## src/rtl/fp_hazard_ctrl.sv

```systemverilog
// Issue/hazard controller for the FP ALU control pipeline: RAW scoreboard plus multiply stall.
// Optional macro FP_HAZ_BYPASS_EN drops the writeback-stage entry from hazard comparison (write-through regfile).
module fp_hazard_ctrl #(
    parameter int WB_DEPTH   = 4,
    parameter int REG_AW     = 4,
    parameter int MUL_CYCLES = 4,
    parameter int EX_STAGE   = 2
) (
    input  logic              Clock,
    input  logic              Reset,
    input  logic              instValid,
    input  logic [REG_AW-1:0] srcA,
    input  logic [REG_AW-1:0] srcB,
    input  logic              srcAEn,
    input  logic              srcBEn,
    input  logic [REG_AW-1:0] dest,
    input  logic [REG_AW-1:0] dest2,
    input  logic              destWrEn,
    input  logic              dest2WrEn,
    input  logic              isMul,
    output logic              issue,
    output logic              holdFetch,
    output logic              stall,
    output logic [3:0]        mulBusy,
    output logic [15:0]       hazardCnt
);

`ifdef FP_HAZ_BYPASS_EN
    localparam int CMP_DEPTH = WB_DEPTH - 1;
`else
    localparam int CMP_DEPTH = WB_DEPTH;
`endif

    typedef struct packed {
        logic              vld;
        logic              wr;
        logic [REG_AW-1:0] addr;
        logic              wr2;
        logic [REG_AW-1:0] addr2;
        logic              mul;
    } sb_entry_t;

    sb_entry_t         sb [WB_DEPTH];
    sb_entry_t         new_entry;
    logic              raw_hit;
    logic              hazard;
    logic              mul_load;
    logic [3:0]        mul_busy_nxt;

    function automatic logic [15:0] sat_inc16(input logic [15:0] v);
        return (v == 16'hFFFF) ? v : v + 16'd1;
    endfunction

    function automatic logic src_hit(input sb_entry_t e, input logic [REG_AW-1:0] src);
        return e.vld && ((e.wr && (e.addr == src)) || (e.wr2 && (e.addr2 == src)));
    endfunction

    always_comb begin
        raw_hit = 1'b0;
        for (int k = 0; k < CMP_DEPTH; k++) begin
            if ((srcAEn && src_hit(sb[k], srcA)) || (srcBEn && src_hit(sb[k], srcB)))
                raw_hit = 1'b1;
        end
    end

    assign hazard    = instValid & raw_hit;
    assign issue     = instValid & ~hazard & ~stall;
    assign holdFetch = instValid & (hazard | stall);

    // A rejected instruction enters as a bubble so nothing stale can match later.
    always_comb begin
        new_entry       = '0;
        new_entry.vld   = issue;
        new_entry.wr    = issue & destWrEn;
        new_entry.addr  = dest;
        new_entry.wr2   = issue & dest2WrEn;
        new_entry.addr2 = dest2;
        new_entry.mul   = issue & isMul;
    end

    assign mul_load = ~stall & sb[EX_STAGE-2].vld & sb[EX_STAGE-2].mul;

    always_comb begin
        mul_busy_nxt = 4'd0;
        if (mul_load)
            mul_busy_nxt = 4'(MUL_CYCLES - 1);
        else if (mulBusy != 4'd0)
            mul_busy_nxt = mulBusy - 4'd1;
    end

    // Stage boundary: scoreboard shift, multiply countdown, hazard statistics.
    always_ff @(posedge Clock) begin
        if (Reset) begin
            for (int k = 0; k < WB_DEPTH; k++)
                sb[k].vld <= 1'b0;
            mulBusy   <= 4'd0;
            stall     <= 1'b0;
            hazardCnt <= 16'd0;
        end else begin
            if (!stall) begin
                sb[0] <= new_entry;
                for (int k = 1; k < WB_DEPTH; k++)
                    sb[k] <= sb[k-1];
            end
            mulBusy <= mul_busy_nxt;
            stall   <= (mul_busy_nxt != 4'd0);
            if (hazard && !stall)
                hazardCnt <= sat_inc16(hazardCnt);
        end
    end

endmodule

```

## config.mk

```make
export PLATFORM = ihp-sg13g2
export DESIGN_NAME = fp_hazard_ctrl
export DESIGN_NICKNAME = d
export VERILOG_FILES = /design/src/rtl/fp_hazard_ctrl.sv
export SDC_FILE = /design/constraint.sdc
export NUM_CORES = 1
export LEC_CHECK = 0
export BUFFER_PORTS_ARGS = -buffer_cell sg13g2_buf_2
export CAP_MARGIN = 20
export CORE_MARGIN = 24
export CORE_UTILIZATION = 50
export DETAILED_ROUTE_END_ITERATION = 12
export GPL_ROUTABILITY_DRIVEN = 0
export PLACE_DENSITY_LB_ADDON = 0.08
export REMOVE_ABC_BUFFERS = 1
export SETUP_SLACK_MARGIN = 0.15
export SYNTH_ARGS = -nofsm -noshare
export SYNTH_HDL_FRONTEND = slang
export SYNTH_SLANG_ARGS = --single-unit
```

## constraint.sdc

```tcl
create_clock -name Clock -period 3.37 [get_ports Clock]
set_input_delay 0.1685 -clock Clock [delete_from_list [all_inputs] [get_ports Clock]]
set_output_delay 0.1685 -clock Clock [all_outputs]
set_load 0.02 [all_outputs]
```

## ihp-sg13g2_excerpts/config.mk

```make
# Some lines of ihp-sg13g2/config.mk
# The design's config.mk overrides what is set with ?=.
export DONT_USE_CELLS += \
sg13g2_lgcp_1 \
sg13g2_sighold \
sg13g2_slgcp_1 \
sg13g2_dfrbp_2
export MIN_ROUTING_LAYER    ?= Metal2
export MAX_ROUTING_LAYER    ?= Metal5
```

## ihp-sg13g2_excerpts/tech.lef

```lef
# Some lines of ihp-sg13g2/lef/sg13g2_tech.lef
LAYER Metal1
  TYPE ROUTING ;
  DIRECTION HORIZONTAL ;
  PITCH 0.42 ;
  WIDTH 0.16 ;
END Metal1
LAYER Metal2
  TYPE ROUTING ;
  DIRECTION VERTICAL ;
  PITCH 0.48 ;
  WIDTH 0.20 ;
END Metal2
LAYER Metal3
  TYPE ROUTING ;
  DIRECTION HORIZONTAL ;
  PITCH 0.42 ;
  WIDTH 0.20 ;
END Metal3
LAYER Metal4
  TYPE ROUTING ;
  DIRECTION VERTICAL ;
  PITCH 0.48 ;
  WIDTH 0.20 ;
END Metal4
LAYER Metal5
  TYPE ROUTING ;
  DIRECTION HORIZONTAL ;
  PITCH 0.42 ;
  WIDTH 0.20 ;
END Metal5
# Some lines of ihp-sg13g2/lef/sg13g2_stdcell.lef
SITE CoreSite
  CLASS CORE ;
  SIZE 0.48 BY 3.78 ;
END CoreSite
```

## ihp-sg13g2_excerpts/setRC.tcl

```tcl
# Some lines of ihp-sg13g2/setRC.tcl
# kohm/um and pF/um, for estimates until the routed wires are extracted.
set_layer_rc -layer Metal2 -resistance 2.53519E-03 -capacitance 1.69121E-04
set_layer_rc -layer Metal3 -resistance 1.54329E-03 -capacitance 1.82832E-04
set_layer_rc -layer Metal4 -resistance 6.31424E-04 -capacitance 1.66454E-04
set_layer_rc -layer Metal5 -resistance 6.84051E-04 -capacitance 8.57431E-05
set_wire_rc -signal -resistance 2.07259E-03 -capacitance 1.73072E-04
set_wire_rc -clock -resistance 2.48603E-03 -capacitance 1.44812E-04
```

## ihp-sg13g2_excerpts/cells.lib

```liberty
/* An excerpt, not the whole library; the values are those that the flow read. It holds, for a
   selection of cell families, the type with the most instances after synthesis of run 1. Some cells
   of the worst setup path after synthesis of run 1 are included. Delay tables are given for some
   arcs of that path. The other tables are samples, cut to their first index points. Other cells,
   attributes and tables are omitted. */
/* ihp-sg13g2/lib/sg13g2_stdcell_typ_1p20V_25C.lib */
library (sg13g2_stdcell_typ_1p20V_25C) {
  delay_model : table_lookup;
  capacitive_load_unit (1,pf);
  leakage_power_unit : "1pW";
  time_unit : "1ns";
  voltage_unit : "1V";
  nom_temperature : 25;
  nom_voltage : 1.2;
  operating_conditions (sg13g2_stdcell_typ_1p20V_25C) {
    process : 1;
    temperature : 25;
    voltage : 1.2;
  }
  power_lut_template (POWER_7x7ds1) {
    variable_1 : input_transition_time;
    variable_2 : total_output_net_capacitance;
  }
  lu_table_template (TIMING_DELAY_7x7ds1) {
    variable_1 : input_net_transition;
    variable_2 : total_output_net_capacitance;
  }
  power_lut_template (passive_POWER_7x1ds1) {
    variable_1 : input_transition_time;
  }
  cell (sg13g2_and2_1) {
    area : 9.072;
    pin (X) {
      direction : "output";
      function : "(A*B)";
      timing () {
        related_pin : "B";
        timing_sense : positive_unate;
        timing_type : combinational;
        cell_fall (TIMING_DELAY_7x7ds1) {
          index_1 ("0.0186, 0.0966, 0.174, 0.3294, 0.6408, 1.263, 2.5074");
          index_2 ("0.001, 0.0234, 0.039, 0.0648, 0.108, 0.18, 0.3");
          values ( \
            "0.0614448, 0.117965, 0.153018, 0.210706, 0.306659, 0.466508, 0.732921", \
            "0.0973659, 0.155017, 0.190214, 0.247848, 0.344, 0.503835, 0.770086", \
            "0.120862, 0.179861, 0.215178, 0.272913, 0.36892, 0.528953, 0.795142", \
            "0.154212, 0.216689, 0.252002, 0.309939, 0.406068, 0.566132, 0.832455", \
            "0.199945, 0.269128, 0.304506, 0.362277, 0.458214, 0.618285, 0.88465", \
            "0.256306, 0.336777, 0.373573, 0.431159, 0.526749, 0.68673, 0.952606", \
            "0.325908, 0.424188, 0.463893, 0.524454, 0.62005, 0.77953, 1.04597" \
          );
        }
      }
    }
    pin (A) {
      direction : "input";
      capacitance : 0.00254256;
    }
    pin (B) {
      direction : "input";
      capacitance : 0.00253612;
    }
  }
  cell (sg13g2_dfrbpq_1) {
    area : 48.9888;
    cell_leakage_power : 510.516;
    pin (Q) {
      direction : "output";
      function : "IQ";
    }
    pin (CLK) {
      direction : "input";
      capacitance : 0.00276968;
      internal_power () {
        rise_power (passive_POWER_7x1ds1) {
          index_1 ("0.0186, 0.0966");
          values ( \
            "0.0110468, 0.0106605" \
          );
        }
      }
    }
    pin (D) {
      direction : "input";
      capacitance : 0.00141962;
    }
    pin (RESET_B) {
      direction : "input";
      capacitance : 0.00508666;
    }
    ff (IQ,IQN) {
      clear : "RESET_B'";
      clocked_on : "CLK";
      next_state : "D";
    }
  }
  cell (sg13g2_mux2_1) {
    area : 18.144;
    cell_leakage_power : 246.339;
    pin (X) {
      direction : "output";
      function : "(!S*A0)+(S*A1)";
      internal_power () {
        related_pin : "S";
        rise_power (POWER_7x7ds1) {
          index_1 ("0.0186, 0.0966");
          index_2 ("0.001, 0.0234");
          values ( \
            "0.00907677, 0.00945737", \
            "0.00898543, 0.00934673" \
          );
        }
      }
    }
    pin (A0) {
      direction : "input";
      capacitance : 0.00278055;
    }
    pin (A1) {
      direction : "input";
      capacitance : 0.00288461;
    }
    pin (S) {
      direction : "input";
      capacitance : 0.00505031;
    }
  }
  cell (sg13g2_nor4_2) {
    area : 21.7728;
    pin (Y) {
      direction : "output";
      function : "!(A+B+C+D)";
      timing () {
        related_pin : "A";
        timing_sense : negative_unate;
        timing_type : combinational;
        cell_rise (TIMING_DELAY_7x7ds1) {
          index_1 ("0.0186, 0.0966, 0.174, 0.3294, 0.6408, 1.263, 2.5074");
          index_2 ("0.001, 0.0468, 0.078, 0.1296, 0.216, 0.36, 0.6");
          values ( \
            "0.111204, 0.386114, 0.570494, 0.875226, 1.38517, 2.23498, 3.65122", \
            "0.13666, 0.41212, 0.597162, 0.9026, 1.41326, 2.26325, 3.67965", \
            "0.153314, 0.431654, 0.616906, 0.92241, 1.43355, 2.28362, 3.69974", \
            "0.175937, 0.465974, 0.651832, 0.95763, 1.47227, 2.31937, 3.73643", \
            "0.202236, 0.523651, 0.715443, 1.02435, 1.53574, 2.3867, 3.80406", \
            "0.226634, 0.61119, 0.819002, 1.14323, 1.66535, 2.51877, 3.93516", \
            "0.251214, 0.738489, 0.981652, 1.3404, 1.89618, 2.77534, 4.20275" \
          );
        }
      }
    }
    pin (A) {
      direction : "input";
      capacitance : 0.00575888;
    }
    pin (B) {
      direction : "input";
      capacitance : 0.00571716;
    }
    pin (C) {
      direction : "input";
      capacitance : 0.00567206;
    }
    pin (D) {
      direction : "input";
      capacitance : 0.00553397;
    }
  }
  cell (sg13g2_xor2_1) {
    area : 14.5152;
    cell_leakage_power : 184.817;
    pin (X) {
      direction : "output";
      function : "(A^B)";
    }
    pin (A) {
      direction : "input";
      capacitance : 0.00574527;
    }
    pin (B) {
      direction : "input";
      capacitance : 0.00513561;
    }
  }
}
```

==> After elaboration in Yosys (flattened, before gate mapping) <==
Memories as Yosys holds them, arrays and structs flattened.
Index checks and enable logic that the tools add are counted.
{ "totals": {"mem_bits_rw": 48, "memories": 1, "output_inout_bits": 23, "elab_cells": 104, "rom_bits": 0, "in_bits": 24, "latchBits": 0, "regBits": 21} }
{ "memory_table": {"columns": ["name", "words", "word_bits", "rd", "rd_clocked_by_memory_dff", "wr", "line", "source"], "rows": [
  ["sb", 4, 12, 4, 0, 4, "43", "sb_entry_t sb [WB_DEPTH];"]
]} }
{ "op_classes": {"n_div": 0, "addsub": 2, "n_reduce_logical": 49, "muxes": 15, "n_eq_ne": 17, "multipliers": 0, "bitwise": 17, "shifts": 0, "magnitude_cmp": 0} }
{ "ops": {"columns": ["op", "n"], "rows": [
  ["equality test 4 bit", 16],
  ["logical AND 1 bit", 33],
  ["adder 16 x 1 -> 16 bit, second input constant", 1],
  ["equality test 16 bit, second input constant", 1],
  ["2-to-1 mux 1 bit", 13],
  ["logical OR 1 bit", 12],
  ["bitwise AND 1 bit", 9],
  ["2-to-1 mux 4 bit", 2],
  ["nonzero test 4 bit", 2],
  ["bitwise OR 1 bit", 5],
  ["subtractor 4 x 1 -> 4 bit, second input constant", 1],
  ["inverter 1 bit", 3],
  ["AND reduction 2 bit", 1],
  ["logical NOT 1 bit", 1]
]} }

==> Depth between registers and ports, before layout <==
Gate-level depths: netlist of run 1.
An unclocked memory read counts as a cell.
{ "logic_depth": {"ltp_word": 16, "ltp_mapped": 9, "ltp_nobuf": 7} }

==> Worst setup path before layout of run 1 <==
OpenSTA, ideal clock, no wires.
{ "synth_timing": {"path_type": "input-to-output", "startpoint": "in srcB[0]", "endpoint": "out holdFetch", "cell_stages": 9, "path_buffers": 2, "setup_slack_ps": 1961, "arrival_time_ps": 1241, "t_required_ps": 3201, "cell_sequence": "buf_4 > xnor2_1 > nand4_1 > nor4_1 > or4_1 > nor4_2 > buf_2 > nand2b_1 > and2_1"} }
{ "synth_between": {"elab_chain_len": 13} }
{ "synth_rtl": {"columns": ["element", "line", "source"], "rows": [
  ["start, declared", "13", "input logic [REG_AW-1:0] srcB,"],
  ["equality test 4 bit", "55", "return e.vld && ((e.wr && (e.addr == src)) || (e.wr2 && (e.addr2 == src)));"],
  ["logical AND 1 bit", "55", null],
  ["logical OR 1 bit", "55", null],
  ["logical AND 1 bit", "55", null],
  ["logical AND 1 bit", "61", "if ((srcAEn && src_hit(sb[k], srcA)) || (srcBEn && src_hit(sb[k], srcB)))"],
  ["logical OR 1 bit", "61", null],
  ["2-to-1 mux 1 bit (3 in a row)", "61", null],
  ["2-to-1 mux 1 bit (*)", "61", null],
  ["bitwise AND 1 bit (*)", "66", "assign hazard = instValid & raw_hit;"],
  ["bitwise OR 1 bit (*)", "68", "assign holdFetch = instValid & (hazard | stall);"],
  ["bitwise AND 1 bit (*)", "68", null],
  ["end, declared", "22", "output logic holdFetch,"]
]} }
Every way passes the cells marked *; elsewhere a longest branch is shown, timed or not.

==> Cells and area after synthesis of run 1, for the excerpt's cell types <==
{ "synth_cells_by_type": {"columns": ["cell_type", "n", "total_area_um2"], "rows": [
  ["dfrbpq_1", 66, 3233.3],
  ["xor2_1", 48, 696.7],
  ["mux2_1", 47, 852.8],
  ["and2_1", 4, 36.3],
  ["nor4_2", 1, 21.8],
  ["other types (25)", 196, 1908.6],
  ["total", 362, 6749.5]
]} }

==> Slew, load and delay along the worst setup path after synthesis of run 1 <==
OpenSTA, ideal clock, no wires.
{ "synth_path_start": {"path_type": "input-to-output", "port_arrival_ns": 0.1685} }
{ "synth_path_arcs": {"columns": ["cell_type", "pins", "edges", "in_slew_ns", "load_pF", "cell_delay_ns"], "rows": [
  ["buf_4", "A -> X", "fall -> fall", 0.0000, 0.0440, 0.0832],
  ["xnor2_1", "A -> Y", "fall -> fall", 0.0472, 0.0029, 0.0923],
  ["nand4_1", "D -> Y", "fall -> rise", 0.0415, 0.0029, 0.0499],
  ["nor4_1", "D -> Y", "rise -> fall", 0.0407, 0.0026, 0.0368],
  ["or4_1", "A -> X", "fall -> fall", 0.0350, 0.0058, 0.2106],
  ["nor4_2", "A -> Y", "fall -> rise", 0.0511, 0.0204, 0.2382],
  ["buf_2", "A -> X", "rise -> rise", 0.2307, 0.0319, 0.1807],
  ["nand2b_1", "B -> Y", "rise -> fall", 0.0801, 0.0025, 0.0631],
  ["and2_1", "B -> X", "fall -> fall", 0.0360, 0.0200, 0.1176]
]} }
{ "synth_path_end": {"arrival_time_ns": 1.2409, "t_required_ns": 3.2015, "setup_slack_ns": 1.9606} }

==> flow_summary.json, run 1 <==
{
  "initialDrtViolationCount": 126,
  "max_cap_viol_count": 0,
  "yosysWarningCount": 1,
  "first_pass_grt_wire_length_um": 18530,
  "failing_checks": "fanout limit",
  "power.density_nw_per_um2": 261.6,
  "worstSkewPairLatency_ns": 0.33,
  "timing_worst_setup_path_type": "flop to primary output",
  "worst_setup_path_endpoint": "holdFetch",
  "dr_wl_metal3_um": 4683,
  "clk_root_buffer_cell": "buf_4",
  "floorplan_die_area_sq_um": 26960,
  "number_of_i_o_pins": 47,
  "drt-vias-per-instance": 5.396,
  "grt_remaining_overflow": 0,
  "cp_data_required_time_ns": 3.20,
  "detail_route.wirelength.metal2_um": 6880,
  "post_synth_instance_area_sq_um": 6750,
  "static_power_due_to_leakage_uw": 0.3557,
  "cell_count_of_the_worst_reg_to_reg_path": 8,
  "areaGrowthSynthToFinish_pct": 19.17,
  "setup_total_negative_slack_ns": 0,
  "timing.critical_path.from_type": "flop",
  "worst_path_max_delay_cell": "nor4_2",
  "mapped_avg_cell_area_sq_um": 18.65,
  "final.fill_count": 720,
  "h-tree-depth": 4,
  "power.ir.vdd_worst_mv": 3.007,
  "timing.critical_path.to_type": "primary output",
  "cp.arrival_ns": 1.69,
  "drive_gt1_frac": 0.1300,
  "skew_ns": 0.007160,
  "grt_max_degree": 17,
  "worst_r2r_startpoint": "hazardCnt[0]",
  "antenna_violations_before_repair": 0,
  "routed_wl_um": 11660,
  "worst_path_dominant_cell_family": "simple AND/OR/NAND/NOR gates",
  "worstReg2RegEnd": "hazardCnt[4]",
  "logic_depth_of_the_worst_path_buffers_included": 9,
  "hpwl_um": 8991,
  "wl_per_cell_um": 23.32,
  "initial_utilization": 0.5124,
  "clk_pin_slew_ns": 0.03,
  "dr.max_layer_used": "Metal4",
  "finalSetupViolCount": 0,
  "synth.distinct_cells": 30,
  "finish.net_count": 512,
  "detailed_place.area_sq_um": 7526,
  "overall_fraction_of_global_route_tracks_in_use": 0.06142,
  "report.final.slew_viol_count": 0,
  "synth-seq-area-share": 0.4790,
  "die_height_um": 164.2,
  "metal4RoutedLength_um": 98,
  "quantity_of_gates_resized_following_cts": 0,
  "timing.critical_path.buf_inv": 2,
  "floorplan.core_area_sq_um": 13170,
  "crit_start": "sb[3][7]",
  "worstMarginPinSlew_ns": 0.2995,
  "count_of_antenna_diodes_in_the_layout": 0,
  "first_pass_iteration_count_of_the_detailed_router": 4,
  "crit_path_max_incr_delay_ns": 0.24,
  "dieWidth_um": 164.2,
  "rrSetupSlack_ns": 1.78,
  "dominantRegCellSynth": "dfrbpq_1",
  "outcome": "finished, violations left",
  "fmax_mhz": 538.4,
  "cts_setup_buffers": 0,
  "routed-via-count": 2698,
  "buffer_ports.inserted": 46,
  "tritoncts": "done",
  "stdcell_area_sq_um": 8043,
  "min_path_type": "input pin to flop",
  "final.min_clock_period_ns": 1.857,
  "timing.max_slew.rel_slack": 0.8806,
  "syn_inst": 362,
  "final_cell_mix": "dfrbpq_1 (66), tiehi (66), xor2_1 (48)",
  "register_bit_total_from_synthesis": 66,
  "ant_nets": 0,
  "well_tap_count": 0,
  "vias_in_the_first_global_route": 2849,
  "fanout_violations": 1,
  "path_cells": "xnor2_1 -> nand4_1 -> nor4_1 -> or4_1 -> nor4_2 -> buf_1 -> nand2b_1 -> and2_1 -> buf_2",
  "min_period_over_period": 0.5511,
  "drcViolationCount": 0,
  "num_rows": 30,
  "tritoncts.num_buffers": 17,
  "report.final.hold_viol_count": 0,
  "cts_max_path_buffers": 2,
  "cts_sinks": 66,
  "critical_path.max_fanout": 8,
  "grt_setup_unrepaired": "false"
}
-- worst min-delay path by stage --
stage | from | endpoint | slack [ns] | cells past startpoint
after floorplan | Reset | hazardCnt[0] | 0.22 | 1
after global placement | sb[0][11] | sb[0][11] | 0.28 | 2
after detailed placement | sb[0][11] | sb[0][11] | 0.30 | 2
after CTS | Reset | hazardCnt[10] | 0.003 | 2
after global routing | dest2[1] | sb[0][2] | 0.0001 | 2
final | Reset | hazardCnt[10] | 0.01 | 2
-- power breakdown --
| group | total [uW] | switching [uW] | internal (uW) |
|---|---|---|---|
| Combinational | 229 | 93.3 | 135 |
| Clock | 600 | 231 | 370 |
| Sequential | 1280 | 85.7 | 1190 |
-- synth_stat cells (15+ instances only) --
library cell,n,area share
dfrbpq_1,66,0.48
xor2_1,48,0.10
mux2_1,47,0.13
nor2_1,19,0.020
nand4_1,16,0.026
nor4_1,16,0.026
xnor2_1,16,0.034
inv_1,15,0.012
o21ai_1,15,0.020
-- kinds of logic after synthesis --
kind of cell	synth area share
AOI/OAI and AO/OA	0.04326
xor gates and xnor gates	0.1376
buffers and inverters	0.04489
DFF	0.4790
muxes	0.1263
other	0.001075
and+or+nand+nor	0.1677
-- repair_timing --
action | CTS | global route
hold buffers | 0 | 3
hold endpoints to repair | 0 | 3
endpoints found under the setup margin | 0 | 0
-- final cells by class --
class / instances / area, sq um / share of cell area
multi-input combinational: 258 / 3206 / 0.3986
clock inverter: 14 / 76.20 / 0.009474
tie: 66 / 479.0 / 0.05955
sequential: 66 / 3233 / 0.4020
inverter: 15 / 81.65 / 0.01015
clock buffer: 17 / 391.9 / 0.04873
timing repair buffer: 64 / 575.2 / 0.07151
-- metal layers --
metal   up-vias  track usage
Metal4        0            0
Metal2     1166       0.1667
Metal3       23      0.08814
Metal5        -            0
Metal1     1509            -
-- flip-flops by register name, summed over array words and instances, names as in the netlist --
name / flops
mulBusy: 4
hazardCnt: 16
sb: 45
stall: 1
-- stage by stage --
| step | hold WS, ns | total power [uW] | worst slack (ns) | utilization | cells |
|---|---|---|---|---|---|
| floorplan | 0.2212 | 1433 | 1.194 | - | 405 |
| global placement | 0.2830 | 1506 | 1.748 | 0.5714 | 466 |
| detailed placement | 0.2968 | 1511 | 1.724 | 0.5714 | 466 |
| CTS | 0.003434 | 2117 | 1.474 | 0.6069 | 497 |
| global route | 0.00009764 | 2191 | 1.345 | 0.6106 | 500 |
| finish | 0.01124 | 2104 | 1.513 | 0.6106 | 500 |
-- worst register-to-register path: cells and delay by family, from the launching register on --
family	cells	stage delay (ns)
buf+inv	1	0.17
mux	1	0.14
simple gates	6	0.94
flops	1	0.23
No activity file was read; power rests on OpenSTA's default activity.
==> run 2: changes to the inputs <==
- ABC_AREA: unset -> 1
- clock period: 3.37 -> 1.9 ns (I/O delays scaled with it)
==> run 2 against run 1 <==
Against the previous run: die area is 3.7% higher; clock power up 80%; worst setup slack got worse by 1.3 ns; critical endpoint is now hazardCnt[3]; final cell count up 38%; synthesized cell count up 39%; first-iteration DRC count rose by 63%; routed wire length is 12% higher; largest cell class is now multi-input combinational cells; sequential power grew 110%; utilization rose by 5.6 points; cell area grew 12%; the flow still finishes with violations (fanout limit); power up 120%.
==> flow_summary.json, run 2 <==
{
  "routed-via-count": 3485,
  "floorplan.core_area_sq_um": 13500,
  "final.fill_count": 700,
  "routed_wl_um": 13100,
  "fin_hold_ws_ns": 0.2954,
  "initialDrtViolationCount": 206,
  "register_bit_total_from_synthesis": 66,
  "power.ir.vdd_worst_mv": 17.28,
  "worst_r2r_startpoint": "hazardCnt[0]",
  "largest_reg_flops": 45,
  "mapped_avg_cell_area_sq_um": 14.10,
  "post_synth_instance_area_sq_um": 7105,
  "tritoncts.num_buffers": 17,
  "fmax_mhz": 598.7,
  "h-tree-depth": 4,
  "fin_ws_ns": 0.2297,
  "first_pass_iteration_count_of_the_detailed_router": 4,
  "net-switching-power_uw": 1169,
  "cts_sinks": 66,
  "max_cap_viol_count": 0,
  "dr.max_layer_used": "Metal4",
  "clk_pin_slew_ns": 0.03,
  "dieWidth_um": 167.2,
  "cp_data_required_time_ns": 2.11,
  "synth.distinct_cells": 25,
  "final.min_clock_period_ns": 1.670,
  "drive_gt1_frac": 0.1773,
  "reg.largest.list": "sb x45, hazardCnt x16, mulBusy x4",
  "wl_per_cell_um": 19.03,
  "synth-seq-area-share": 0.4551,
  "min_from": "dest2[0]",
  "hpwl_um": 9843,
  "synth.top_cells.by_count": "nand2_1 (114), nor2_1 (67), dfrbpq_1 (66)",
  "final-instance-count-excl-fill": 688,
  "number_of_i_o_pins": 47,
  "initial_utilization": 0.5263,
  "critical_path.max_fanout": 8,
  "timing.max_slew.rel_slack": 0.9229,
  "antenna_violations_before_repair": 0,
  "tritoncts": "done",
  "static_power_due_to_leakage_uw": 0.3285,
  "placed_instances": 627,
  "dr_wl_metal3_um": 5787,
  "intPower_uw": 3479,
  "power_frac_comb": 0.202,
  "synth_top_cell_by_area": "dfrbpq_1",
  "final_cell_mix": "nand2_1 (104), tiehi (66), nor2_1 (62)",
  "finish.net_count": 700,
  "die_height_um": 167.2,
  "cts_max_path_buffers": 2,
  "num_rows": 30,
  "syn_inst": 504,
  "switching_share": 0.2516,
  "cell_count_of_the_worst_reg_to_reg_path": 12,
  "timing_worst_setup_path_type": "flop to flop",
  "timing.critical_path.from_type": "flop",
  "overall_fraction_of_global_route_tracks_in_use": 0.06477,
  "report.final.slew_viol_count": 0,
  "grt_setup_unrepaired": "true",
  "timing.critical_path.to_type": "flop",
  "vias_in_the_first_global_route": 3489,
  "worstSkewPairLatency_ns": 0.33,
  "drcViolationCount": 0,
  "power.density_nw_per_um2": 516.7,
  "yosysWarningCount": 1,
  "utilization": 0.6665,
  "yosysTopAreaCellShare": 0.4551,
  "drt-vias-per-instance": 5.065,
  "first_pass_grt_wire_length_um": 20980,
  "metal4RoutedLength_um": 202,
  "ant_nets": 0,
  "multi_input_area_sq_um": 3478,
  "finalSetupViolCount": 0,
  "netlist_top_cells_area": "dfrbpq_1 (46%), nand2_1 (12%), nor2_1 (6.8%)",
  "buffer_ports.inserted": 46,
  "fanout_violations": 1,
  "clk_root_buffer_cell": "buf_4",
  "pre_cts_ws_ns": 0.1007,
  "rrSetupSlack_ns": 0.23,
  "min_path_type": "input pin to flop",
  "floorplan_die_area_sq_um": 27960,
  "skew_ns": 0.004017,
  "worstMarginPinSlew_ns": 0.1934,
  "cp.arrival_ns": 1.88,
  "count_of_antenna_diodes_in_the_layout": 0,
  "whs_endpoint": "sb[0][1]",
  "areaGrowthSynthToFinish_pct": 26.63,
  "share_clk_of_total_power": 0.232,
  "grt_remaining_overflow": 0,
  "largest_register": "sb",
  "power_uw": 4649,
  "worstReg2RegEnd": "hazardCnt[3]",
  "well_tap_count": 0,
  "grt_max_degree": 17,
  "yosys.cell_count.top_type": "nand2_1",
  "outcome": "finished, violations left",
  "sequential_cell_area_sq_um": 3250,
  "min_period_over_period": 0.8791,
  "worst_hold_path.num_cells": 4,
  "mostFrequentLayoutCell": "nand2_1",
  "dominantRegCellSynth": "dfrbpq_1",
  "sequential_power_share": 0.566,
  "detail_route.wirelength.metal2_um": 7106,
  "failing_checks": "fanout limit",
  "report.final.hold_viol_count": 0
}
[run 2: cell count changes after synthesis, sizes merged, moves of 4 or more]
cell,delta
nand2,+104
nor2,+57
mux2,-43
inv,+30
o21ai,+28
nand3,+24
nor4,-17
xor2,-17
nand4,-14
a21oi,+10
xnor2,+7
or3,-5
and2,-4
and3,-4
[run 2: area by class of cell]
type,count,area share
inverter,45,0.03126
tie,66,0.05324
clock buffer,17,0.04356
sequential,66,0.3612
timing repair buffer,110,0.1157
clock inverter,14,0.008469
multi-input combinational,370,0.3866
[run 2: timing repair]
action | CTS | global route
hold buffers | 13 | 0
pin swaps | 0 | 12
setup endpoints to repair | 8 | 18
hold endpoints to repair | 16 | 0
setup buffers | 1 | 16
gates cloned | 0 | 0
resized for setup | 0 | 45
[run 2: critical path: stages (launching register included)]
cell,delay (ns)
dfrbpq_2,0.20
nand2_2,0.06
nor3_2,0.12
nand4_1,0.18
nor3_2,0.14
nand4_1,0.17
nor3_2,0.16
nand3_1,0.14
buf_2,0.14
buf_8,0.09
nand3_1,0.04
nand2_1,0.06
nor2_1,0.05
[run 2: cells by family (layout without fill, tap and decap cells)]
logic type	count (synthesis)	after routing	synth area share
and+or+nand+nor	245	245	0.2740
AOI/OAI and AO/OA	67	67	0.08657
buffers and inverters	67	186	0.06282
DFF	66	66	0.4551
xor gates and xnor gates	54	54	0.1103
muxes	4	4	0.01021
other	1	66	0.001021
[run 2: metrics by stage]
step	setup TNS (ns)	cell area, sq um
after floorplan	-14.11	7390
after global placement	0	8056
after detailed placement	0	8056
after CTS	0	8744
after global routing	0	8998
final	0	8998
[run 2: worst max path at each step]
stage,from,end,slack (ns)
finish,hazardCnt[0],hazardCnt[3],0.23
global route,hazardCnt[0],hazardCnt[9],0.04
CTS,sb[2][4],issue,0.16
detailed placement,srcA[1],hazardCnt[3],0.10
global placement,srcA[1],hazardCnt[7],0.16
floorplan,stall,sb[1][11],-0.48
[run 2: power by group through the flow]
| stage | logic [uW] | clock network [uW] | registers, uW |
|---|---|---|---|
| global route | 1060 | 1170 | 2670 |
| finish | 937 | 1080 | 2630 |
| global placement | 855 | 0 | 2630 |
| CTS | 899 | 1100 | 2620 |
| floorplan | 673 | 0 | 2570 |
| detailed placement | 877 | 0 | 2640 |
[run 2: layer usage]
metal / GRT usage / vias to the layer above
Metal5: 0 / -
Metal4: 0 / 0
Metal3: 0.1051 / 45
Metal2: 0.1599 / 1505
Metal1: - / 1935
==> run 3: changes to the inputs <==
- ABC_AREA: 1 -> unset
==> run 3 against run 2 <==
Against the previous run: highest routed layer unchanged; clock-buffer cell count unchanged; via count down 18%; critical path type unchanged; the run still ends with fanout limit unresolved; die area is 3.6% lower; flip-flop and latch count unchanged; power decreased by 19%; cell area shrank 6.7%; register-to-register slack hardly changed; global-route usage up 0.085 points; maximum frequency down 0.52%; worst setup slack worse by 0.0087 ns; routed wire length down 5.9%; first-iteration DRC count decreased by 45%.
==> flow_summary.json, run 3 (same netlist as run 1, synthesis figures left out) <==
{
  "outcome": "finished, violations left",
  "failing_checks": "fanout limit",
  "crit_path_max_incr_delay_ns": 0.24,
  "switching_share": 0.1952,
  "intPower_uw": 3045,
  "largest_reg_flops": 45,
  "skew_ns": 0.005943,
  "finish.net_count": 534,
  "path_cells": "xnor2_1 -> nand4_1 -> nor4_1 -> or4_1 -> nor4_2 -> buf_1 -> buf_1 -> buf_1 -> nor4_2 -> mux2_1",
  "fmax_mhz": 595.6,
  "share_clk_of_total_power": 0.281,
  "clk_root_buffer_cell": "buf_4",
  "net-switching-power_uw": 738.8,
  "grt_remaining_overflow": 0,
  "max_cap_viol_count": 0,
  "floorplan_die_area_sq_um": 26960,
  "buffer_ports.inserted": 46,
  "cts_sinks": 66,
  "vias_in_the_first_global_route": 3001,
  "grt_setup_unrepaired": "true",
  "grt_max_degree": 17,
  "routed_wl_um": 12320,
  "worstSkewPairLatency_ns": 0.33,
  "static_power_due_to_leakage_uw": 0.3442,
  "timing.max_slew.rel_slack": 0.9088,
  "sequential_power_share": 0.603,
  "routed-via-count": 2851,
  "final.min_clock_period_ns": 1.679,
  "floorplan.core_area_sq_um": 13170,
  "report.final.hold_viol_count": 0,
  "number_of_i_o_pins": 47,
  "hpwl_um": 9345,
  "drcViolationCount": 0,
  "cp_data_required_time_ns": 2.12,
  "reg.largest.list": "sb x45, hazardCnt x16, mulBusy x4",
  "drive_gt1_frac": 0.1801,
  "well_tap_count": 0,
  "cpMostUsedCell": "buf_1",
  "finalSetupViolCount": 0,
  "fin_hold_ws_ns": 0.03409,
  "final_cell_mix": "tiehi (66), xor2_1 (48), mux2_1 (47), dfrbpq_1 (47), buf_2 (47)",
  "mostFrequentLayoutCell": "tiehi",
  "power.ir.vdd_worst_mv": 3.427,
  "timing.critical_path.to_type": "flop",
  "die_height_um": 164.2,
  "initial_utilization": 0.5124,
  "num_rows": 30,
  "wl_per_cell_um": 23.60,
  "tritoncts": "done",
  "count_of_antenna_diodes_in_the_layout": 0,
  "worst_path_max_delay_cell": "dfrbpq_1",
  "areaGrowthSynthToFinish_pct": 24.38,
  "timing.critical_path.from_type": "flop",
  "tritoncts.num_buffers": 17,
  "fanout_violations": 1,
  "cts_max_path_buffers": 2,
  "min_period_over_period": 0.8837,
  "cp.arrival_ns": 1.90,
  "power.density_nw_per_um2": 450.8,
  "clk_pin_slew_ns": 0.03,
  "initialDrtViolationCount": 114,
  "timing_worst_setup_path_type": "flop to flop",
  "first_pass_iteration_count_of_the_detailed_router": 4,
  "dieWidth_um": 164.2,
  "first_pass_grt_wire_length_um": 19660,
  "worstMarginPinSlew_ns": 0.2288,
  "ant_nets": 0,
  "setup_total_negative_slack_ns": 0,
  "power_uw": 3784,
  "overall_fraction_of_global_route_tracks_in_use": 0.06562,
  "largest_register": "sb",
  "report.final.slew_viol_count": 0,
  "min_path_type": "input pin to flop",
  "antenna_violations_before_repair": 0,
  "h-tree-depth": 4,
  "critical_path.max_fanout": 6,
  "power_frac_comb": 0.116,
  "drt-vias-per-instance": 5.462
}
-- run 3: cell count changes in the layout (fill, tap and decap cells not counted), sizes merged, moves of 5 or more --
cell   delta
nand2   -104
xnor2     -7
nand4    +14
mux2     +43
nor2     -57
a21oi    -10
nor4     +17
inv      -30
or3       +5
buf      -23
o21ai    -28
xor2     +17
nand3    -24
-- run 3: cell type report --
class | instances | area (sq um)
repair buffers | 86 | 834.6
tie cells | 66 | 479.0
multi-input cells | 258 | 3264
clock inverters | 14 | 76.20
flip-flops and latches | 66 | 3268
clock buffers | 17 | 391.9
inverters | 15 | 81.65
fillers | 685 | 4777
-- run 3: metrics by stage --
step                      instance area, sq um  worst slack, ns    util  std cells
after floorplan                           7000          -0.2756       -        405
after global placement                    7548           0.3773  0.5730        469
after detailed placement                  7548           0.3112  0.5730        469
after CTS                                 8252           0.1572  0.6264        517
after global routing                      8395          0.04420  0.6373        522
final                                     8395           0.2210  0.6373        522
-- run 3: worst max-delay path: cells and delay by family, from the launching register on --
kind	cells	cell delay, ns
XOR/XNOR	1	0.12
buffers and inverters	3	0.30
flip-flops	1	0.24
multiplexers	1	0.18
AND/OR/NAND/NOR	5	0.72
-- run 3: per-layer routing --
layer   GRT usage  vias to the layer above  routed length (um)  share of wire
Metal1          -                     1556                   -              -
Metal2     0.1752                     1245                7190           0.58
Metal3    0.09641                       50                4916           0.40
Metal4          0                        0                 211          0.017
Metal5          0                        -                   0              0
-- run 3: worst paths after layout --
kind	startpoint	slack, ns	depth (start not counted)	end
setup / recovery	sb[1][8]	0.22	10	hazardCnt[3]
hold / removal	instValid	0.03	4	hazardCnt[14]
setup reg to reg	sb[1][8]	0.22	10	hazardCnt[3]
hold reg to reg	sb[0][11]	0.31	2	sb[0][11]
-- run 3: what timing repair did --
item	4_1_cts	5_1_grt
hold endpoints to repair	12	0
setup buffers	5	5
resized for setup	2	28
pin swaps	1	5
endpoints found under the setup margin	2	9
hold buffers	12	0
-- run 3: power groups by stage --
| stage | combinational [uW] | sequential (uW) | clock (uW) |
|---|---|---|---|
| after detailed placement | 400 | 2280 | 0 |
| after global routing | 483 | 2300 | 1170 |
| after floorplan | 317 | 2230 | 0 |
| after global placement | 394 | 2280 | 0 |
| after CTS | 419 | 2260 | 1090 |
| final | 439 | 2280 | 1060 |
